[config.mk]
export PLATFORM = asap7
export DESIGN_NAME = if_fetch_unit
export DESIGN_NICKNAME = d
export VERILOG_FILES = /design/src/rtl/if_fetch_unit.sv
export SDC_FILE = /design/constraint.sdc
export NUM_CORES = 1
export LEC_CHECK = 0
export ABC_AREA = 1
export BUFFER_PORTS_ARGS = -buffer_cell BUFx2_ASAP7_75t_R
export CORE_MARGIN = 0.5
export CORE_UTILIZATION = 30
export CORNER = TC
export DETAILED_ROUTE_END_ITERATION = 8
export SLEW_MARGIN = 15
export SYNTH_ARGS = -nofsm -noshare
export SYNTH_HDL_FRONTEND = slang
export SYNTH_SLANG_ARGS = --single-unit
[constraint.sdc]
# times in ps, capacitances in fF
create_clock -name clk -period 520 [get_ports clk]
set_input_delay 52 -clock clk [delete_from_list [all_inputs] [get_ports clk]]
set_output_delay 52 -clock clk [all_outputs]
set_load 1 [all_outputs]
[src/rtl/if_fetch_unit.sv]
// RV32I instruction-fetch stage: owns the PC update strobe, keeps at most one
// imem request in flight, and hands fetched words (or a misaligned-fetch NOP) to decode.
module if_fetch_unit #(
  parameter int                 ADDR_W    = 32,
  parameter int                 DATA_W    = 32,
  parameter logic [DATA_W-1:0]  NOP_INSTR = 32'h00000013
) (
  input  logic              clk,
  input  logic              areset,
  input  logic [ADDR_W-1:0] pc,
  output logic [ADDR_W-1:0] pc_next,
  output logic              pc_load,
  input  logic              redirect_valid,
  input  logic [ADDR_W-1:0] redirect_target,
  output logic              imem_req_valid,
  input  logic              imem_req_ready,
  output logic [ADDR_W-1:0] imem_req_addr,
  input  logic              imem_rsp_valid,
  input  logic [DATA_W-1:0] imem_rsp_data,
  output logic              id_valid,
  input  logic              id_ready,
  output logic [DATA_W-1:0] id_instr,
  output logic [ADDR_W-1:0] id_pc,
  output logic              id_fault
);

  typedef enum logic [2:0] {
    S_IDLE,
    S_REQ,
    S_WAIT,
    S_DROP,
    S_HOLD,
    S_STALL
  } state_t;

  state_t              state_q, state_d;
  logic                id_valid_q, id_valid_d;
  logic [DATA_W-1:0]   id_instr_q, id_instr_d;
  logic [ADDR_W-1:0]   id_pc_q, id_pc_d;
  logic                id_fault_q, id_fault_d;
  logic [ADDR_W-1:0]   req_pc_q, req_pc_d;

  logic                redirect_take;
  logic                misaligned;
  logic                req_hs;

  always_comb begin
    state_d        = state_q;
    id_valid_d     = id_valid_q;
    id_instr_d     = id_instr_q;
    id_pc_d        = id_pc_q;
    id_fault_d     = id_fault_q;
    req_pc_d       = req_pc_q;
    imem_req_valid = 1'b0;
    imem_req_addr  = pc;
    req_hs         = 1'b0;

    // A redirect outranks every other event in the cycle it arrives.
    redirect_take  = redirect_valid && (state_q != S_IDLE);
    misaligned     = (pc[1:0] != 2'b00);

    case (state_q)
      S_IDLE: begin
        state_d = S_REQ;
      end

      S_REQ: begin
        if (redirect_take) begin
          state_d = S_REQ;
        end else if (misaligned) begin
          id_valid_d = 1'b1;
          id_instr_d = NOP_INSTR;
          id_pc_d    = pc;
          id_fault_d = 1'b1;
          state_d    = S_HOLD;
        end else begin
          imem_req_valid = 1'b1;
          if (imem_req_ready) begin
            req_hs   = 1'b1;
            req_pc_d = pc;
            state_d  = S_WAIT;
          end
        end
      end

      S_WAIT: begin
        if (redirect_take) begin
          // A response landing with the redirect is wrong-path and retires the request.
          state_d = imem_rsp_valid ? S_REQ : S_DROP;
        end else if (imem_rsp_valid) begin
          id_valid_d = 1'b1;
          id_instr_d = imem_rsp_data;
          id_pc_d    = req_pc_q;
          id_fault_d = 1'b0;
          state_d    = S_HOLD;
        end
      end

      S_DROP: begin
        // Still owed one response; only once it has arrived may a new request go out.
        if (imem_rsp_valid) begin
          state_d = S_REQ;
        end
      end

      S_HOLD: begin
        if (redirect_take) begin
          id_valid_d = 1'b0;
          state_d    = S_REQ;
        end else if (id_ready) begin
          id_valid_d = 1'b0;
          state_d    = id_fault_q ? S_STALL : S_REQ;
        end
      end

      S_STALL: begin
        if (redirect_take) begin
          state_d = S_REQ;
        end
      end

      default: begin
        state_d = S_IDLE;
      end
    endcase
  end

  assign pc_load  = redirect_take | req_hs;
  assign pc_next  = redirect_take ? redirect_target : (pc + ADDR_W'(4));
  assign id_valid = id_valid_q & ~redirect_valid;
  assign id_instr = id_instr_q;
  assign id_pc    = id_pc_q;
  assign id_fault = id_fault_q;

  always_ff @(posedge clk) begin
    if (areset) begin
      state_q    <= S_IDLE;
      id_valid_q <= 1'b0;
      id_instr_q <= '0;
      id_pc_q    <= '0;
      id_fault_q <= 1'b0;
      req_pc_q   <= '0;
    end else begin
      state_q    <= state_d;
      id_valid_q <= id_valid_d;
      id_instr_q <= id_instr_d;
      id_pc_q    <= id_pc_d;
      id_fault_q <= id_fault_d;
      req_pc_q   <= req_pc_d;
    end
  end

endmodule

==> impl_metrics.tcl, run 1 <==
set metrics [dict create \
    status "complete, no violations" \
    rsz0062_at_grt "no" \
    dieArea_um2 377 \
    slowest_stage "INVx1" \
    ys_seq_elements 101 \
    grt_pass1_vias 7337 \
    cts.path.max_buffers 2 \
    peakVddDrop_v 0.00351 \
    crit_cells 6 \
    tns_ps 0 \
    wl_m4_um 171 \
    path_cells "INVx1 > OAI21x1 > INVx1 > AND2x2 > AO21x1 > BUFx2" \
    cp_common_cell "INVx1" \
    period_minus_slack_ps 480 \
    core_area_um2 337 \
    fin_crit_sh_pct 92.3 \
    numPortBuffers 233 \
    p_per_area_mw_per_mm2 9100 \
    syn_inst 877 \
    drc 0 \
    start_util_pct 30.2 \
    via_count 7496 \
    slowest_delay_ps 91 \
    grt_pass1_wl_um 3590 \
    wl_per_cell_um 1.88 \
    grt.total_usage_pct 7.33 \
    antenna_cells 0 \
    leakage_nw 97.5 \
    r2r-end "req_pc_q[19]" \
    area_growth_pct 16.8 \
    final-setup-viol-count 0 \
    reg2reg_setup_slack_ps 132 \
    cp_num_buf_inv 3 \
    cts-resized-gates 0 \
    grt_start_max_net_pins 57 \
    firstDrtPassIters 4 \
    slew_violations 0 \
    dp_hpwl_um 1670 \
    async_flop_share_pct 0 \
    max-slew-margin-rel_pct 37.1 \
    yosysTopAreaCellShare_pct 29.0 \
    crit_path_end "pc_next[17]" \
    ys.flop_type "DFFHQNx1" \
    ys.warnings.count 1 \
    numClockSinks 101 \
    cp_top_family "buffers and inverters" \
    crit_path_start "state_q[2]" \
    synth_top_area_cell "DFFHQNx1" \
    hold_buffers 0 \
    cp_data_required_time_ps 468 \
    syn-num-nets 979 \
    place_inst 1172 \
    m3WireLength_um 1000 \
    die_h_um 19.4 \
    yosysSeqAreaShare_pct 29.0 \
    crit_path_end_kind "primary output" \
    synth.area.top_cells "DFFHQNx1, NOR2x1, OAI21x1, AOI21x1, NAND2x1" \
    numCtsBuffers 9 \
    drive_above_1_share_pct 36.0 \
    reg2reg_from "state_q[0]" \
    ant_nets 0 \
    synth.most_common_cell "NOR2x1" \
    grt-ovfl-total 0 \
    worstSetupStartpointType "flop" \
    finalHoldViolCount 0 \
    cts_tree "built" \
    postCtsSetupBuffers 0 \
    synth_common_cells "NOR2x1, DFFHQNx1, NAND2x1" \
    synth_cell_type_count 26 \
    clk_latency_ps 69 \
    cap_violations 0 \
    m2_length_um 975 \
    clock.fmax_mhz 2080 \
    die_x_um 19.4 \
    clkTransAtPathRegs_ps 31 \
    finalWirelength_um 2230 \
    syn_area_per_cell_um2 0.116 \
    skew_ps 5.54 \
    tightest_slew_ps 201 \
    arrival_ps 428 \
    netlist_area_um2 102 \
    ios 234 \
    cts_htree_levels 3 \
    via_per_inst 6.32 \
    crit_type "reg2out" \
    cp_max_fo 23 \
    fin_cells 1187 \
    drt_iter0_drc 171 \
    rows 68 \
    routabilityCongestion 0.560 \
    rr_worst_depth 9 \
    fin_nets 1149 \
    cts-root-buf "BUFx4" \
    hold_class "in2reg" \
]
## final cells by class
type | count | area (µm²)
Multi-Input combinational cell | 594 | 60.9
Tap cell | 136 | 3.97
Clock inverter | 4 | 0.365
Timing Repair Buffer | 252 | 18.8
Clock buffer | 11 | 1.33
Sequential cell | 101 | 29.5
Fill cell | 1759 | 218
Inverter | 89 | 3.97
## registers in the layout, indices dropped and copies added, names as in the netlist
name        flops
id_fault        1
id_instr       32
id_pc          32
id_valid_q      1
req_pc_q       32
state_q         3
## worst min-delay path by stage
| stage | from | to | cells past startpoint |
|---|---|---|---|
| after global placement | req_pc_q[30] | req_pc_q[30] | 1 |
| after detailed placement | req_pc_q[29] | req_pc_q[29] | 1 |
| after global routing | pc[3] | req_pc_q[3] | 3 |
| final | pc[3] | req_pc_q[3] | 3 |
| after floorplan | req_pc_q[23] | req_pc_q[23] | 1 |
| after CTS | pc[3] | req_pc_q[3] | 3 |
## power breakdown
| group | internal, W | switching (W) |
|---|---|---|
| clock | 0.0000518 | 0.0000843 |
| sequential | 0.000331 | 0.0000358 |
| combinational | 0.000254 | 0.000324 |
| total | 0.000637 | 0.000444 |
## cell usage in the layout, fill, tap and decap left out, types with 3 or more instances in the layout
| cell type | synthesis | layout |
|---|---|---|
| NAND3x1 | 33 | 33 |
| AND2x2 | 81 | 81 |
| AOI21x1 | 75 | 75 |
| XOR2x2 | 17 | 17 |
| BUFx2 | 71 | 233 |
| BUFx3 | 12 | 16 |
| INVx1 | 87 | 86 |
| XNOR2x2 | 3 | 3 |
| AO21x1 | 55 | 55 |
| DFFHQNx1 | 101 | 101 |
| INVx3 | 1 | 4 |
| NOR2x1 | 132 | 132 |
| NAND2x1 | 95 | 95 |
| AND3x1 | 6 | 6 |
| OR3x1 | 5 | 5 |
| OAI21x1 | 78 | 78 |
| BUFx4 | 0 | 9 |
| BUFx6f | 1 | 3 |
| OA21x2 | 3 | 3 |
## metrics by stage
step / setup WS, ps / utilization (%) / total power (W) / instance area, µm² / hold WS (ps)
2_1_floorplan: 204 / - / 0.000846 / 102 / 53.5
3_3_place_gp: 126 / 34.7 / 0.000960 / 117 / 54.4
3_5_place_dp: 116 / 34.7 / 0.000961 / 117 / 55.0
4_1_cts: 36.5 / 35.2 / 0.00109 / 119 / 4.27
5_1_grt: 14.4 / 35.2 / 0.00113 / 119 / 4.35
6_report: 40.0 / 35.2 / 0.00108 / 119 / 9.45
## per-layer routing
| layer | track usage [%] | up-vias | share of wire, % |
|---|---|---|---|
| M1 | - | 3058 | - |
| M2 | 17.7 | 3914 | 44 |
| M3 | 13.7 | 404 | 45 |
| M4 | 2.14 | 120 | 7.7 |
| M5 | 2.28 | 0 | 3.7 |
| M6 | 0 | 0 | 0 |
| M7 | 0 | - | 0 |
## worst min-delay path: stages
cell and delay, ps:
BUFx2 20, OAI21x1 14, AOI21x1 8
## logic make-up after synthesis
kind of cell,after synthesis,synth area share [%]
xor gates and xnor gates,20,3.15
buffers and inverters,182,11.2
AOI/OAI and AO/OA,215,23.2
DFF,101,29.0
and+or+nand+nor,359,33.5
Note: power is estimated with default switching activity, not from simulation.
==> run 2, diff against run 1 <==
--- a/config.mk
+++ b/config.mk
@@ -8,9 +8,10 @@
 export ABC_AREA = 1
 export BUFFER_PORTS_ARGS = -buffer_cell BUFx2_ASAP7_75t_R
 export CORE_MARGIN = 0.5
-export CORE_UTILIZATION = 30
+export CORE_UTILIZATION = 40
 export CORNER = TC
 export DETAILED_ROUTE_END_ITERATION = 8
+export PLACE_DENSITY = 0.65
 export SLEW_MARGIN = 15
 export SYNTH_ARGS = -nofsm -noshare
 export SYNTH_HDL_FRONTEND = slang
==> impl_metrics.tcl, run 2 (synthesized netlist as in run 1, its figures left out) <==
set metrics [dict create \
    status "complete, no violations" \
    area_growth_pct 16.7 \
    switchingPower_w 0.000447 \
    seq_power_share_pct 33.4 \
    m3WireLength_um 952 \
    ant_nets 0 \
    slowest_stage "DFFHQNx1" \
    swShare_pct 40.7 \
    combPwrFrac_pct 52.3 \
    hold_buffers 0 \
    final_common_cell "BUFx2" \
    via_count 7488 \
    die_x_um 16.9 \
    dieArea_um2 287 \
    clock.fmax_mhz 2220 \
    core_area_um2 249 \
    rsz0062_at_grt "no" \
    postCtsSetupBuffers 0 \
    final_cell_mix "BUFx2, NOR2x1, DFFHQNx1, NAND2x1, INVx1" \
    drive_above_1_share_pct 35.7 \
    wl_per_cell_um 1.78 \
    firstDrtPassIters 2 \
    cts-resized-gates 0 \
    p_int_w 0.000652 \
    cts_htree_levels 3 \
    rows 58 \
    drc 0 \
    grt_pass1_vias 6956 \
    place_ws_ps 133 \
    crit_type "reg2out" \
    hold_class "in2reg" \
    slowest_delay_ps 87 \
    cp_max_fo 18 \
    via_per_inst 6.44 \
    crit_path_end_kind "primary output" \
    numClockSinks 101 \
    clkTransAtPathRegs_ps 34 \
    p_per_area_mw_per_mm2 9270 \
    cp_data_required_time_ps 468 \
    leakage_nw 97.9 \
    finalWorstSetupSlack_ps 69.8 \
    final-setup-viol-count 0 \
    skew_ps 5.14 \
    finalPower_w 0.00110 \
    peakVddDrop_v 0.00441 \
    grt-ovfl-total 0 \
    wl_m4_um 153 \
    grt.total_usage_pct 8.80 \
    grt_pass1_wl_um 3280 \
    fill_cells 1403 \
    routabilityCongestion 0.556 \
    period_minus_slack_ps 450 \
    path_cells "NAND2x2 > OAI21x1 > INVx1 > BUFx3 > NOR2x1 > AO21x1 > BUFx2" \
    start_util_pct 40.9 \
    numPortBuffers 233 \
    drt_iter0_drc 126 \
    place_inst 1146 \
    fin_crit_sh_pct 86.6 \
    dp_hpwl_um 1520 \
    fin_cells 1162 \
    antenna_cells 0 \
    cap_violations 0 \
    m2_length_um 867 \
    fin_nets 1143 \
    max-slew-margin-rel_pct 40.4 \
    p_clk_share_pct 14.3 \
    numCtsBuffers 9 \
    clk_latency_ps 68 \
    arrival_ps 398 \
    finalHoldViolCount 0 \
    fin_util_pct 47.7 \
    cts-root-buf "BUFx4" \
    tightest_slew_ps 191 \
    die_h_um 16.9 \
    ios 234 \
    cts_tree "built" \
    cts.path.max_buffers 2 \
    slew_violations 0 \
    finalWirelength_um 2070 \
    grt_start_max_net_pins 65 \
    worstSetupStartpointType "flop" \
    tns_ps 0 \
]
run 2: cell types whose count changed in the layout (fill, tap and decap cells not counted), sizes merged:
cell     before  now
BUF         263  257
CKINVDC       0    2
INV          93   92
run 2: per-stage QoR:
stage | hold WS (ps) | area [µm²]
after floorplan | 53.5 | 102
after global placement | 54.7 | 116
after detailed placement | 55.2 | 116
after CTS | 3.62 | 119
after global routing | 4.35 | 119
final | 7.80 | 119
run 2: critical path, delay by kind of cell, from the launching register on:
family                 cells  cell delay [ps]
AOI/OAI and AO/OA          2               50
buffers and inverters      3              145
DFF                        1               87
and+or+nand+nor            2               44
run 2: worst paths after layout:
check | cells after the start | endpoint | slack, ps | startpoint
worst max-delay path | 7 | pc_next[2] | 70 | state_q[0]
worst min-delay path | 3 | req_pc_q[3] | 8 | pc[3]
worst max register to register | 9 | id_pc[11] | 97 | state_q[1]
worst min register to register | 1 | req_pc_q[2] | 54 | req_pc_q[2]
run 2: power by group through the flow:
stage | Combinational, W | Clock [W] | Sequential, W
2_1_floorplan | 0.000477 | 0 | 0.000369
3_3_place_gp | 0.000575 | 0 | 0.000380
3_5_place_dp | 0.000579 | 0 | 0.000379
4_1_cts | 0.000581 | 0.000162 | 0.000368
5_1_grt | 0.000607 | 0.000168 | 0.000371
6_report | 0.000575 | 0.000158 | 0.000367
run 2: final cells by class:
cell class | instances | area [µm²] | area share, %
multi-input combinational | 594 | 60.9 | 51.3
sequential | 101 | 29.5 | 24.8
timing repair buffer | 246 | 18.4 | 15.5
inverter | 89 | 3.97 | 3.34
tap | 116 | 3.38 | 2.85
clock buffer | 11 | 1.56 | 1.32
clock inverter | 5 | 1.04 | 0.873
run 2: routing by layer:
metal  track usage [%]  part of all wire (%)
M7                   0                     0
M6                   0                     0
M5                2.62                   4.5
M4                2.04                   7.4
M3                16.8                    46
M2                21.6                    42
==> run 3, diff against run 2 <==
--- a/config.mk
+++ b/config.mk
@@ -8,10 +8,10 @@
 export ABC_AREA = 1
 export BUFFER_PORTS_ARGS = -buffer_cell BUFx2_ASAP7_75t_R
 export CORE_MARGIN = 0.5
-export CORE_UTILIZATION = 40
+export CORE_UTILIZATION = 45
 export CORNER = TC
 export DETAILED_ROUTE_END_ITERATION = 8
-export PLACE_DENSITY = 0.65
+export PLACE_DENSITY = 0.73
 export SLEW_MARGIN = 15
 export SYNTH_ARGS = -nofsm -noshare
 export SYNTH_HDL_FRONTEND = slang
==> impl_metrics.tcl, run 3 (synthesized netlist as in run 1, its figures left out) <==
set metrics [dict create \
    status "complete, no violations" \
    fin_crit_sh_pct 88.9 \
    fill_cells 1220 \
    fin_area_um2 118 \
    via_count 7428 \
    final-setup-viol-count 0 \
    place_area_um2 116 \
    hold_buffers 0 \
    grt_pass1_vias 7105 \
    numCtsBuffers 9 \
    dp_hpwl_um 1500 \
    finalHoldViolCount 0 \
    ios 234 \
    postCtsSetupBuffers 0 \
    switchingPower_w 0.000445 \
    tns_ps 0 \
    ant_nets 0 \
    antenna_cells 0 \
    leakage_nw 97.2 \
    die_x_um 16.0 \
    tightest_slew_ps 275 \
    wl_per_cell_um 1.76 \
    p_per_area_mw_per_mm2 9230 \
    p_int_w 0.000645 \
    period_minus_slack_ps 462 \
    routabilityCongestion 0.570 \
    clk_latency_ps 69 \
    place_inst 1139 \
    worstSetupStartpointType "flop" \
    clkTransAtPathRegs_ps 34 \
    firstDrtPassIters 3 \
    numClockSinks 101 \
    numPortBuffers 233 \
    cts-root-buf "BUFx4" \
    cts_tree "built" \
    arrival_ps 410 \
    rows 55 \
    cts.path.max_buffers 2 \
    seq_power_share_pct 33.7 \
    crit_type "reg2out" \
    final_common_cell "BUFx2" \
    drt_iter0_drc 94 \
    area_growth_pct 16.2 \
    p_clk_share_pct 13.6 \
    hold_path_depth 3 \
    cp_max_fo 23 \
    crit_path_end_kind "primary output" \
    fin_nets 1142 \
    swShare_pct 40.8 \
    peakVddDrop_v 0.00536 \
    combPwrFrac_pct 52.8 \
    drc 0 \
    grt_pass1_wl_um 3280 \
    grt-ovfl-total 0 \
    hold_class "in2reg" \
    drive_above_1_share_pct 35.6 \
    multiInputGateArea_um2 60.9 \
    cts-resized-gates 0 \
    finalWirelength_um 2030 \
    cts_htree_levels 3 \
    rsz0062_at_grt "no" \
    core_area_um2 222 \
    slew_violations 0 \
    rr_worst_depth 9 \
    final_cell_mix "BUFx2, NOR2x1, DFFHQNx1, NAND2x1, INVx1" \
    max-slew-margin-rel_pct 14.0 \
    skew_ps 5.67 \
    via_per_inst 6.43 \
    fin_cells 1155 \
    cap_violations 0 \
    die_h_um 16.0 \
    dieArea_um2 257 \
    seq_area_um2 29.5 \
    grt.total_usage_pct 9.67 \
    clock.fmax_mhz 2160 \
    fin_hold_ws_ps 6.53 \
    cp_data_required_time_ps 468 \
    start_util_pct 45.8 \
    fin_util_pct 53.2 \
    grt_start_max_net_pins 71 \
]
run 3: worst max-delay path, cell delays in order, from the launching register on:
cell and delay, ps:
DFFHQNx1 91, INVx1 30, OAI21x1 32, INVx1 82
AND2x2 51, AO21x1 23, BUFx2 21
run 3: layer usage:
| metal | share of wire, % | GRT usage [%] | routed length, µm |
|---|---|---|---|
| M7 | 0 | 0 | 0 |
| M6 | 0 | 0 | 0 |
| M5 | 3.7 | 2.65 | 76 |
| M4 | 9.0 | 3.28 | 182 |
| M3 | 45 | 18.0 | 922 |
| M2 | 42 | 23.5 | 846 |
run 3: power by group through the flow:
stage               clock network, W  registers (W)  logic, W
floorplan                          0       0.000369  0.000477
global placement                   0       0.000379  0.000577
detailed placement                 0       0.000379  0.000578
CTS                         0.000151       0.000368  0.000580
global route                0.000157       0.000371  0.000607
finish                      0.000148       0.000367  0.000576
run 3: through the flow:
stage	worst slack, ps	power (W)
after floorplan	204	0.000846
after global placement	142	0.000956
after detailed placement	140	0.000957
after CTS	58.3	0.00110
after global routing	36.1	0.00114
final	57.5	0.00109
run 3: worst paths after layout:
check | from | to | slack (ps)
worst min-delay path | pc[3] | req_pc_q[3] | 7
worst max register to register | state_q[0] | req_pc_q[17] | 138
worst min register to register | req_pc_q[2] | req_pc_q[2] | 54
worst max-delay path | state_q[2] | pc_next[5] | 58
run 3: layout make-up:
cell class / count / area share, %
well taps: 110 / 2.72
flip-flops and latches: 101 / 24.9
clock inverters: 5 / 0.827
repair buffers: 245 / 15.4
clock buffers: 11 / 1.21
multi-input cells: 594 / 51.5
inverters: 89 / 3.36
